$ cat src/rtl/adder.sv
// Registered 32-bit adder for the multicycle MIPS datapath (PC increment, branch targets).
// Two-level carry-lookahead core with one output register stage; the sum appears one cycle after the operands.
module adder (
    input  logic        clock,
    input  logic        reset_n,
    input  logic [31:0] input1,
    input  logic [31:0] input2,
    output logic [31:0] result,
    output logic        carry_out,
    output logic        overflow
);

    logic [31:0] gen_bit;
    logic [31:0] prop_bit;
    logic [31:0] bit_c;
    logic [7:0]  grp_g;
    logic [7:0]  grp_p;
    logic [8:0]  grp_c;

    logic [31:0] result_d, result_q;
    logic        carry_d, carry_q;
    logic        overflow_d, overflow_q;

    assign gen_bit  = input1 & input2;
    assign prop_bit = input1 ^ input2;

    // First level: each 4-bit group yields group G/P and its internal bit carries.
    genvar gi;
    generate
        for (gi = 0; gi < 8; gi++) begin : g_group
            logic [3:0] g;
            logic [3:0] p;
            logic       cin;

            assign g   = gen_bit[gi*4 +: 4];
            assign p   = prop_bit[gi*4 +: 4];
            assign cin = grp_c[gi];

            assign grp_g[gi] = g[3] | (p[3] & g[2]) | (p[3] & p[2] & g[1])
                             | (p[3] & p[2] & p[1] & g[0]);
            assign grp_p[gi] = &p;

            assign bit_c[gi*4 + 0] = cin;
            assign bit_c[gi*4 + 1] = g[0] | (p[0] & cin);
            assign bit_c[gi*4 + 2] = g[1] | (p[1] & g[0]) | (p[1] & p[0] & cin);
            assign bit_c[gi*4 + 3] = g[2] | (p[2] & g[1]) | (p[2] & p[1] & g[0])
                                   | (p[2] & p[1] & p[0] & cin);
        end
    endgenerate

    // Second level: each group carry is a flat sum of products over lower groups (carry-in is 0).
    always_comb begin
        logic acc;
        logic term;
        grp_c    = '0;
        for (int i = 1; i <= 8; i++) begin
            acc = 1'b0;
            for (int j = 0; j < i; j++) begin
                term = grp_g[j];
                for (int k = j + 1; k < i; k++) begin
                    term = term & grp_p[k];
                end
                acc = acc | term;
            end
            grp_c[i] = acc;
        end
    end

    always_comb begin
        result_d   = prop_bit ^ bit_c;
        carry_d    = grp_c[8];
        overflow_d = (input1[31] == input2[31]) && (result_d[31] != input1[31]);
    end

    always_ff @(posedge clock) begin
        if (!reset_n) begin
            result_q   <= '0;
            carry_q    <= 1'b0;
            overflow_q <= 1'b0;
        end else begin
            result_q   <= result_d;
            carry_q    <= carry_d;
            overflow_q <= overflow_d;
        end
    end

    assign result    = result_q;
    assign carry_out = carry_q;
    assign overflow  = overflow_q;

endmodule

$ cat config.mk
export PLATFORM = asap7
export DESIGN_NAME = adder
export DESIGN_NICKNAME = d
export VERILOG_FILES = /design/src/rtl/adder.sv
export SDC_FILE = /design/constraint.sdc
export NUM_CORES = 1
export LEC_CHECK = 0
export BUFFER_PORTS_ARGS = -buffer_cell BUFx4_ASAP7_75t_R
export CAP_MARGIN = 10
export CORE_ASPECT_RATIO = 1.2
export CORE_MARGIN = 0.75
export CORE_UTILIZATION = 55
export CORNER = TC
export DETAILED_ROUTE_END_ITERATION = 10
export HOLD_SLACK_MARGIN = 3.0
export PLACE_DENSITY = 0.87
export SLEW_MARGIN = 25
export SYNTH_ARGS = -nofsm -noshare
export SYNTH_HDL_FRONTEND = slang
export SYNTH_SLANG_ARGS = --single-unit
$ cat constraint.sdc
# times in ps, capacitances in fF
create_clock -name clock -period 680 [get_ports clock]
set_input_delay 34 -clock clock [delete_from_list [all_inputs] [get_ports clock]]
set_output_delay 34 -clock clock [all_outputs]
set_load 0.5 [all_outputs]
---- Yosys cells after proc, flatten, opt, wreduce, memory -nomap -nowiden ----
Index checks and enable logic that the tools add are counted.
cells by class
  reduce and logical (&&, ||, !) cells .... 8
  multiplexer cells ....................... 0
  multiply operators ...................... 0
  equality and inequality tests ........... 2
  bitwise operators ....................... 235
  divide/modulo/power cells ............... 0
  order comparisons ....................... 0
  $add $sub $neg .......................... 0
  shifts and indexed selects .............. 0
operators by type and width
  cell                 count
  bitwise AND 1 bit    135
  bitwise OR 1 bit     97
  XOR 32 bit           2
  bitwise AND 32 bit   1
  AND reduction 4 bit  7
  == test 1 bit        1
  logical AND 1 bit    1
  != test 1 bit        1
word-level totals
  register bits ........................... 34
  input bits .............................. 66
  bits in writable memories ............... 0
  output and inout port bits .............. 34
  memory bits (read-only) ................. 0
  latch bits .............................. 0
  word-level logic and storage cells ...... 248
  memories ................................ 0

---- Logic depth before layout (Yosys ltp) ----
Gate-level depths: netlist of the first run.
  depth in word-level cells ............... 22
  gate-level depth with buffers ........... 13
  depth with buffers taken out ............ 13

---- Worst setup path after synthesis of the first run ----
Ideal clock, no wire load.
  path type ............................... input port to flip-flop
  start ................................... in input1[0]
  end ..................................... reg result_q[19], in the netlist result[19]
  data arrival time ....................... 379.3 ps
  path buffers ............................ 0
  required time ........................... 662.9 ps
  setup time .............................. 17.1 ps
  setup slack ............................. 283.6 ps
  cell stages on the path ................. 13
  cell sequence ........................... AND2x2 -> FAx1 -> INVx1 -> MAJx2 -> OA21x2 -> OA211x2 -> AO21x1 -> FAx1 -> INVx1 -> MAJx2 -> MAJx2 -> XOR2x2 -> AND2x2
on the way
  word-level cells in the longest chain between the ends .. 12
ends and longest elaborated chain
  element                         line  source
  start: declaration              6     input logic [31:0] input1,
  bitwise AND 32 bit              24    assign gen_bit = input1 & input2;
  bitwise AND 1 bit               40    | (p[3] & p[2] & p[1] & g[0]);
  bitwise OR 1 bit                40
  bitwise AND 1 bit (3 in a row)  61    term = term & grp_p[k];
  bitwise OR 1 bit (3 in a row)   63    acc = acc | term;
  bitwise AND 1 bit               47    | (p[2] & p[1] & p[0] & cin);
  bitwise OR 1 bit                47
  XOR 32 bit                      70    result_d = prop_bit ^ bit_c;
  end signal: assignment          81    result_q <= result_d;
  end: declaration                20    logic [31:0] result_d, result_q;
Every way passes these cells.
A chain may end at the register's enable or synchronous reset.

---- Final worst setup path of the first run ----
Same ends and word-level chain as after synthesis.

==> summary.txt, run 1 <==
Floorplanning
  • Horiz. Die Dim: around 8.8 µm
  • Row count: 32
  • Full die area: 90.7 µm²
  • Io pins: 100
  • Die Span Y: about 10 µm
  • CORE AREA: 63.0 µm²
  • Initial Utilization: 0.561

Global route
  • Vias in the first global route: about 2800
  • Largest net degree at the start of global routing: 28
  • M4 global-route usage: 0.0292
  • M3 GRT Util: 0.203
  • GR peak layer: M3
  • Gr usage total: 0.0886
  • Grt total ovfl: 0
  • Global-route wire length before repair: 1.06 mm
  • M2 usage: 0.144

Power
  • Max VDD drop: 1.03 mV
  • Power per Cell Area: 4080 mW/mm²
  • Tot Pwr: 0.196 mW
  • Leak: 40.9 nW

CTS
  • Cts repair resizes: 0
  • Clock tree buffer depth: 2
  • Clock Root Buffer: BUFx2
  • TritonCTS buffer count: 5
  • H-tree Lvls: 2
  • Clock Pin Slew Worst Setup and Hold Paths: approximately 35 ps
  • CTS tree: done
  • CTS sink count: 34
  • CTS Hold Bufs: 0
  • Post-CTS setup buffers: 0

STA
  • Final Max Tran Viols: 0
  • RSZ-0062 raised after global routing: no
  • Final period util: 0.561
  • Slew margin rel.: 0.629
  • Tightest Pin Transition: 119 ps
  • F_max: 2620 MHz
  • Total Negative Setup Slacks: 0 ps
  • Fin crit period: 382 ps
  • Final setup violation count: 0
  • Fin. Hold Viols: 0

Worst setup path
  • Worst EP required: 721 ps
  • Largest delay share family, worst path: adder cells
  • Critical path cell sequence: BUFx4, AND2x2, FAx1, INVx1, MAJx2, OA21x2, OA211x2, AO21x1, FAx1, INVx1, MAJx2, MAJx2, XOR2x2, AND2x2
  • Slowest-stage cell, CP: OA211x2
  • Critical path's largest stage delay: 37 ps
  • Worst path most repeated cell: MAJx2
  • Buffers and inverters on the worst path: 3
  • Crit path launch type: input pin
  • Nature of the critical path endpoint: register
  • Crit Path Class: in2reg
  • Max FO, Critical Path: 4
  • CP Data Arrival Time: roughly 420 ps

Cells and area
  • Area growth from synthesis to layout: 35.6%
  • Net count, final: 453
  • Util after Layout: 0.761
  • Commonest non-fill, non-tap cell in the layout: BUFx4
  • Diodes inserted: 0
  • Share of cells above drive strength 1: 0.641
  • Most frequent cells in the layout: BUFx4 (99), INVx1 (47), AND2x2 (38), XOR2x2 (36), DFFHQNx1 (34)

Detailed routing
  • Wirelength per Cell: 1.39 µm
  • TritonRoute pass-1 iters: 3
  • Via count: 2547
  • Antenna Nets Post-Route: 0
  • Vias per cell: 5.75
  • DR iter-0 viols: 11
  • Wirelength, routed: 616 µm
  • DRC Markers: 0

Run status
  • Outcome: completed

Synth
  • Unique masters post-synth: 24
  • Syn nets: 350
  • Syn Area/Cell: 0.129 µm²
  • Post-Syn Instances: 275
  • Yosys warning total: 1
  • Seq cells post-synth: 34
  • Mapped Area: 35.4 µm²
  • Register area share after synthesis: 0.280

Place
  • GPL Wtd Cong: 0.537
  • I/O Buffers: 99
  • Hpwl dp: 539 µm

Min path
  • Worst hold path type: in2reg

Run
  • # Max-Cap Violations: 0
-- metrics by stage --
stage	hold slack, ps	setup WS [ps]	instance area (µm²)	std cells
3_5_place_dp	82.7	238	47.1	435
2_1_floorplan	53.0	284	35.4	275
6_report	20.6	298	48.0	443
5_1_grt	17.2	287	48.0	443
3_3_place_gp	81.8	246	47.1	435
4_1_cts	19.4	298	48.0	443
-- path summary, 6_finish.rpt --
kind | from | to | cells after the start
setup / recovery | input1[0] | result[19]$_SDFF_PN0_ | 14
hold / removal | input1[20] | result[20]$_SDFF_PN0_ | 3
-- worst min-delay path, delay by kind of cell --
| family | cells | cell delay (ps) |
|---|---|---|
| buf+inv | 1 | 25 |
| fa+ha+maj | 1 | 19 |
| simple gates | 1 | 13 |
-- cell type report --
type | instances | area (µm²)
well taps | 64 | 1.87
inverters | 47 | 2.06
flip-flops and latches | 34 | 9.91
fillers | 334 | 15.0
repair buffers | 99 | 10.1
clock inverters | 1 | 0.0729
clock buffers | 7 | 0.773
multi-input cells | 191 | 23.2
-- layer usage --
metal | vias to the layer above | wire (µm) | share of wire
M2 | 1301 | 183 | 0.30
M3 | 125 | 333 | 0.54
M6 | 0 | 0 | 0
M5 | 0 | 56 | 0.091
M4 | 66 | 42 | 0.068
M7 | - | 0 | 0
M1 | 1055 | - | -
-- Yosys cell counts, drive strengths merged --
cell type | number | area, µm²
FA | 9 | 1.84
AND4 | 1 | 0.102
OR2 | 8 | 0.700
AO32 | 2 | 0.233
DFFHQN | 34 | 9.91
AOI21 | 2 | 0.233
OA21 | 8 | 0.816
AO22 | 2 | 0.262
XOR2 | 36 | 5.77
INV | 47 | 2.06
NOR3 | 1 | 0.160
OR3 | 6 | 0.525
AND2 | 38 | 3.32
AO21 | 9 | 0.802
AND3 | 6 | 0.525
AND5 | 1 | 0.117
MAJ | 27 | 3.54
OAI21 | 5 | 0.583
NAND2 | 1 | 0.0875
NOR2 | 11 | 0.962
XNOR2 | 11 | 1.76
BUF | 3 | 0.219
OA211 | 7 | 0.816
-- where the power goes --
group | total (mW) | internal (mW) | switching [mW]
combinational | 0.0829 | 0.0534 | 0.0294
sequential | 0.0715 | 0.0694 | 0.00210
clock | 0.0412 | 0.0204 | 0.0208
-- cell families (layout without fill, tap and decap cells) --
logic type | count (synthesis) | after routing | share of synthesized area
adders and majority gates | 36 | 36 | 0.152
buffers and inverters | 50 | 154 | 0.0643
DFF | 34 | 34 | 0.280
and+or+nand+nor | 73 | 73 | 0.184
AOI/OAI and AO/OA | 35 | 35 | 0.106
xor gates and xnor gates | 47 | 47 | 0.213
-- registers in the layout, summed over array words and instances (netlist names) --
name / cells
carry_out: 1
overflow: 1
result: 32
Power figures use the tool's default switching activity.
==> run 2: changes to the inputs <==
--- a/config.mk
+++ b/config.mk
@@ -9,11 +9,11 @@
 export CAP_MARGIN = 10
 export CORE_ASPECT_RATIO = 1.2
 export CORE_MARGIN = 0.75
-export CORE_UTILIZATION = 55
+export CORE_UTILIZATION = 46
 export CORNER = TC
 export DETAILED_ROUTE_END_ITERATION = 10
 export HOLD_SLACK_MARGIN = 3.0
-export PLACE_DENSITY = 0.87
+export PLACE_DENSITY = 0.78
 export SLEW_MARGIN = 25
 export SYNTH_ARGS = -nofsm -noshare
 export SYNTH_HDL_FRONTEND = slang
==> constraint.sdc (replaced) <==
# times in ps, capacitances in fF
create_clock -name clock -period 340 [get_ports clock]
set_input_delay 17 -clock clock [delete_from_list [all_inputs] [get_ports clock]]
set_output_delay 17 -clock clock [all_outputs]
set_load 0.5 [all_outputs]
==> run 2 against run 1 <==
  * Total power grew 93%
  * Sequential share of layout area fell by 1.1 points
  * Critical endpoint unchanged
  * Largest power group unchanged
  * Highest routed layer unchanged
  * Global-route usage shrank 1.4 points
==> summary.txt, run 2 (synthesis results as in run 1) <==
Run status
  • Outcome: completed (unchanged)

Cells and area
  • Share of cells above drive strength 1: 0.668 (was 0.641)
  • Final non-filler cell total: 477 (was 443)
  • Commonest non-fill, non-tap cell in the layout: BUFx4 (unchanged)
  • Area growth from synthesis to layout: 42.9% (was 35.6%)
  • Diodes inserted: 0 (unchanged)
  • Most frequent cells in the layout: BUFx4 (99), INVx1 (47), AND2x2 (36), XOR2x2 (36), DFFHQNx1 (34) (was BUFx4 (99), INVx1 (47), AND2x2 (38), XOR2x2 (36), DFFHQNx1 (34))
  • Design area: 50.5 µm² (was 48.0 µm²)
  • Largest register FFs: 32 (unchanged)
  • Net count, final: 482 (was 453)

Floorplanning
  • Io pins: 100 (unchanged)
  • CORE AREA: 75.5 µm² (was 63.0 µm²)
  • Full die area: 106 µm² (was 90.7 µm²)
  • Die Span Y: 11.1 µm (was 10.3 µm)
  • Initial Utilization: 0.468 (was 0.561)
  • Row count: 35 (was 32)
  • Horiz. Die Dim: 9.50 µm (was 8.82 µm)

Run
  • # Max-Cap Violations: 0 (unchanged)

Worst setup path
  • Crit Path Class: in2reg (unchanged)
  • Crit path launch type: input pin (unchanged)
  • CP Data Arrival Time: 372 ps (was 423 ps)
  • Worst Setup SP: input1[0] (unchanged)
  • Nature of the critical path endpoint: register (unchanged)
  • Max FO, Critical Path: 4 (unchanged)
  • Worst EP required: 377 ps (was 721 ps)

CTS
  • TritonCTS buffer count: 5 (unchanged)
  • CTS sink count: 34 (unchanged)
  • CTS tree: done (unchanged)
  • Clock Pin Slew Worst Setup and Hold Paths: 29 ps (was 35 ps)
  • H-tree Lvls: 2 (unchanged)
  • Clock tree buffer depth: 2 (unchanged)
  • Clock Root Buffer: BUFx2 (unchanged)
  • CTS Hold Bufs: 0 (unchanged)

Power
  • Power per Cell Area: 7450 mW/mm² (was 4080 mW/mm²)
  • Tot Pwr: 0.377 mW (was 0.196 mW)
  • Leak: 43.8 nW (was 40.9 nW)
  • Psw: 0.101 mW (was 0.0523 mW)
  • Net Sw Frac: 0.267 (was 0.268)
  • Flop pwr share: 0.380 (was 0.366)
  • Clock Power Share: 0.150 (was 0.210)
  • Int Pwr: 0.276 mW (was 0.143 mW)
  • Max VDD drop: 1.78 mV (was 1.03 mV)
  • Comb pwr share: 0.470 (was 0.424)

Place
  • I/O Buffers: 99 (unchanged)
  • Dpl ws: -64.1 ps (was 238 ps)
  • DP Cell Count: 466 (was 435)
  • GPL Wtd Cong: 0.534 (was 0.537)
  • Placed Area: 49.7 µm² (was 47.1 µm²)
  • Hpwl dp: 536 µm (was 539 µm)

STA
  • Total Negative Setup Slacks: 0 ps (unchanged)
  • Final Worst Setup Slack: 4.82 ps (was 298 ps)
  • Final period util: 0.986
  • Tightest Pin Transition: 56.3 ps (was 119 ps)
  • Final setup violation count: 0 (unchanged)
  • Slew margin rel.: 0.824 (was 0.629)
  • F_max: 2980 MHz
  • Final Max Tran Viols: 0 (unchanged)
  • Fin crit period: 335 ps
  • Fin. Hold Viols: 0 (unchanged)

Detailed routing
  • DR iter-0 viols: 40 (was 11)
  • Wirelength per Cell: 1.27 µm (was 1.39 µm)
  • Vias per cell: 5.44 (was 5.75)
  • TritonRoute pass-1 iters: 3 (unchanged)
  • Wirelength, routed: 607 µm (was 616 µm)
  • DRC Markers: 0 (unchanged)
  • Via count: 2597 (was 2547)
  • Antenna Nets Post-Route: 0 (unchanged)

Global route
  • Global-route wire length before repair: 1.03 mm (was 1.06 mm)
  • Largest net degree at the start of global routing: 28 (unchanged)
  • Grt total ovfl: 0 (unchanged)
  • Gr usage total: 0.0750 (was 0.0886)
  • Vias in the first global route: 2709 (was 2760)

Min path
  • Worst hold path type: in2reg (unchanged)
  • Worst min-delay path startpoint: input1[1] (was input1[20])
[run 2: cell types whose count changed in the layout (fill, tap and decap cells not counted), sizes merged]
cell and change:
BUF +29, INV -1
[run 2: what timing repair did]
action	CTS	global route
pin swaps	1	5
setup buffers	1	3
gates resized for setup	0	0
endpoints found under the setup margin	2	2
[run 2: per-layer routing]
layer	wire (µm)	global-route usage	vias up
M4	50	0.0269	54
M1	-	-	1112
M3	309	0.164	131
M6	0	0	0
M7	0	0	-
M2	202	0.136	1300
M5	45	0.0373	0
[run 2: critical path, cell delays in order]
cell and delay (ps):
BUFx4 23, AND2x4 20, FAx1 26, INVx1 13, MAJx2 30, OA21x2 30, OA211x2 37, AO21x2 30
FAx1 27, INVx1 14, MAJx2 27, MAJx2 26, XOR2x2 32, AND2x2 19
[run 2: stage by stage]
| step | hold slack [ps] | util |
|---|---|---|
| 4_1_cts | 5.69 | 0.665 |
| 2_1_floorplan | 36.0 | - |
| 3_5_place_dp | 64.7 | 0.658 |
| 5_1_grt | 4.77 | 0.669 |
| 3_3_place_gp | 64.6 | 0.658 |
| 6_report | 5.57 | 0.669 |
[run 2: power groups by stage]
stage,registers [mW],clock network (mW),logic (mW)
after floorplan,0.148,0,0.106
after global placement,0.148,0,0.175
after detailed placement,0.148,0,0.177
after CTS,0.143,0.0577,0.177
after global routing,0.144,0.0609,0.186
final,0.143,0.0564,0.177
[run 2: cell type report]
class                   instances  area [µm²]
inverters                      47        2.06
fillers                       417        25.0
multi-input cells             191        23.3
clock buffers                   7       0.510
well taps                      70        2.04
flip-flops and latches         34        9.91
repair buffers                128        12.7
[run 2: worst paths after layout]
check | to | slack, ps | depth (start not counted)
setup / recovery | result[19]$_SDFF_PN0_ | 5 | 14
hold / removal | result[1]$_SDFF_PN0_ | 6 | 3
==> run 3: changes to the inputs <==
--- a/config.mk
+++ b/config.mk
@@ -14,6 +14,7 @@
 export DETAILED_ROUTE_END_ITERATION = 10
 export HOLD_SLACK_MARGIN = 3.0
 export PLACE_DENSITY = 0.78
+export SETUP_SLACK_MARGIN = 5.0
 export SLEW_MARGIN = 25
 export SYNTH_ARGS = -nofsm -noshare
 export SYNTH_HDL_FRONTEND = slang
==> run 3 against run 2 <==
  * Flip-flop and latch count stayed put
  * Via count is 0.62% lower
  * Utilization hardly changed
  * Critical path depth stayed put
  * Sequential power hardly changed
  * First-iteration DRC count is 30% lower
  * Clock power hardly changed
  * Final area hardly changed
  * Largest power group unchanged
  * Global-route usage is 0.26 points higher
  * Total power hardly changed
  * Wire length is 2.1% higher
==> summary.txt, run 3 (synthesis results as in run 1) <==
CTS
  • Clock Root Buffer: BUFx2 (unchanged)
  • TritonCTS buffer count: 5 (unchanged)
  • H-tree Lvls: 2 (unchanged)
  • Clock Pin Slew Worst Setup and Hold Paths: 29 ps (about the same)
  • CTS Hold Bufs: 0 (unchanged)
  • CTS sink count: 34 (unchanged)
  • Clock tree buffer depth: 2 (unchanged)
  • CTS tree: done (unchanged)

Floorplanning
  • Io pins: 100 (unchanged)
  • Row count: 35 (unchanged)
  • Full die area: 106 µm² (unchanged)
  • Horiz. Die Dim: 9.50 µm (unchanged)
  • Initial Utilization: 0.468 (unchanged)
  • Die Span Y: 11.1 µm (unchanged)
  • CORE AREA: 75.5 µm² (unchanged)

Cells and area
  • Util after Layout: 0.669 (about the same)
  • Most frequent cells in the layout: BUFx4 (97), INVx1 (47), AND2x2 (36), XOR2x2 (36), DFFHQNx1 (34) (was BUFx4 (99), INVx1 (47), AND2x2 (36), XOR2x2 (36), DFFHQNx1 (34))
  • Diodes inserted: 0 (unchanged)
  • Final non-filler cell total: 475 (was 477)
  • Commonest non-fill, non-tap cell in the layout: BUFx4 (unchanged)
  • Filler cells: 410 (was 417)
  • Share of cells above drive strength 1: 0.667 (was 0.668)
  • Net count, final: 480 (was 482)
  • Design area: 50.5 µm² (about the same)
  • Largest register FFs: 32 (unchanged)
  • Area growth from synthesis to layout: 43.0% (was 42.9%)

Place
  • Dpl ws: -63.3 ps (was -64.1 ps)
  • Hpwl dp: 559 µm (was 536 µm)
  • I/O Buffers: 99 (unchanged)
  • GPL Wtd Cong: 0.556 (was 0.534)
  • Placed Area: 49.6 µm² (was 49.7 µm²)
  • DP Cell Count: 465 (was 466)

STA
  • Final Max Tran Viols: 0 (unchanged)
  • Final period util: 0.990 (was 0.986)
  • Fin. Hold Viols: 0 (unchanged)
  • Final setup violation count: 0 (unchanged)
  • RSZ-0062 raised after global routing: yes
  • Slew margin rel.: 0.820 (was 0.824)
  • Tightest Pin Transition: 57.5 ps (was 56.3 ps)
  • Fin crit period: 337 ps (was 335 ps)
  • Total Negative Setup Slacks: 0 ps (unchanged)
  • Hold_ws: 7.19 ps (was 5.57 ps)
  • F_max: 2970 MHz (was 2980 MHz)
  • Final Worst Setup Slack: 3.38 ps (was 4.82 ps)

Power
  • Leak: 43.8 nW (about the same)
  • Clock Power Share: 0.150 (about the same)
  • Power per Cell Area: 7450 mW/mm² (about the same)
  • Int Pwr: 0.276 mW (about the same)
  • Flop pwr share: 0.380 (about the same)
  • Net Sw Frac: 0.267 (about the same)
  • Tot Pwr: 0.377 mW (about the same)
  • Psw: 0.101 mW (about the same)
  • Max VDD drop: 1.70 mV (was 1.78 mV)
  • Comb pwr share: 0.471 (was 0.470)

Min path
  • Hold Crit Depth: 3 (unchanged)
  • Worst hold path type: in2reg (unchanged)

Worst setup path
  • Max FO, Critical Path: 4 (unchanged)
  • CP Data Arrival Time: 374 ps (was 372 ps)
  • Crit Path Class: in2reg (unchanged)
  • Crit path launch type: input pin (unchanged)
  • Worst EP required: 377 ps (about the same)
  • Nature of the critical path endpoint: register (unchanged)

Detailed routing
  • Wirelength per Cell: 1.31 µm (was 1.27 µm)
  • Wirelength, routed: 620 µm (was 607 µm)
  • TritonRoute pass-1 iters: 4 (was 3)
  • Via count: 2581 (was 2597)
  • Vias per cell: 5.43 (was 5.44)
  • Antenna Nets Post-Route: 0 (unchanged)
  • DRC Markers: 0 (unchanged)
  • DR iter-0 viols: 28 (was 40)

Global route
  • Gr usage total: 0.0776 (was 0.0750)
  • Vias in the first global route: 2774 (was 2709)
  • Grt total ovfl: 0 (unchanged)
  • Global-route wire length before repair: 1.06 mm (was 1.03 mm)
  • Largest net degree at the start of global routing: 28 (unchanged)

Run status
  • Outcome: completed (unchanged)

Run
  • # Max-Cap Violations: 0 (unchanged)
-- run 3: layout make-up --
class / count / area [µm²] / share of cell area
multi-input combinational: 191 / 23.3 / 0.461
tap: 70 / 2.04 / 0.0404
timing repair buffer: 126 / 12.7 / 0.252
inverter: 47 / 2.06 / 0.0407
sequential: 34 / 9.91 / 0.196
clock buffer: 7 / 0.510 / 0.0101
-- run 3: final timing paths --
path | start | end | slack [ps]
worst min-delay path | input1[8] | result[8]$_SDFF_PN0_ | 7
worst max-delay path | input2[0] | result[19]$_SDFF_PN0_ | 3
-- run 3: critical path: stages --
cell and delay, ps:
BUFx12f 13, AND2x4 19, FAx1 33, INVx1 15, MAJx2 29, OA21x2 30, OA211x2 38, AO21x2 30
FAx1 30, INVx1 14, MAJx2 27, MAJx2 26, XOR2x2 32, AND2x2 19
-- run 3: power by group through the flow --
| stage | registers (mW) | logic [mW] | clock network [mW] |
|---|---|---|---|
| after global placement | 0.148 | 0.174 | 0 |
| after global routing | 0.144 | 0.186 | 0.0606 |
| after detailed placement | 0.148 | 0.176 | 0 |
| after CTS | 0.143 | 0.178 | 0.0575 |
| final | 0.143 | 0.177 | 0.0564 |
| after floorplan | 0.148 | 0.106 | 0 |
-- run 3: what timing repair did --
item	CTS	global route
setup buffers	1	2
resized for setup	5	0
gates cloned	0	0
endpoints found under the setup margin	3	2
pin swaps	11	11
-- run 3: metal layers --
| metal | vias up | track usage | routed length, µm |
|---|---|---|---|
| M6 | 0 | 0 | 0 |
| M1 | 1108 | - | - |
| M4 | 57 | 0.0273 | 52 |
| M7 | - | 0 | 0 |
| M5 | 0 | 0.0353 | 44 |
| M3 | 135 | 0.179 | 330 |
| M2 | 1281 | 0.132 | 192 |
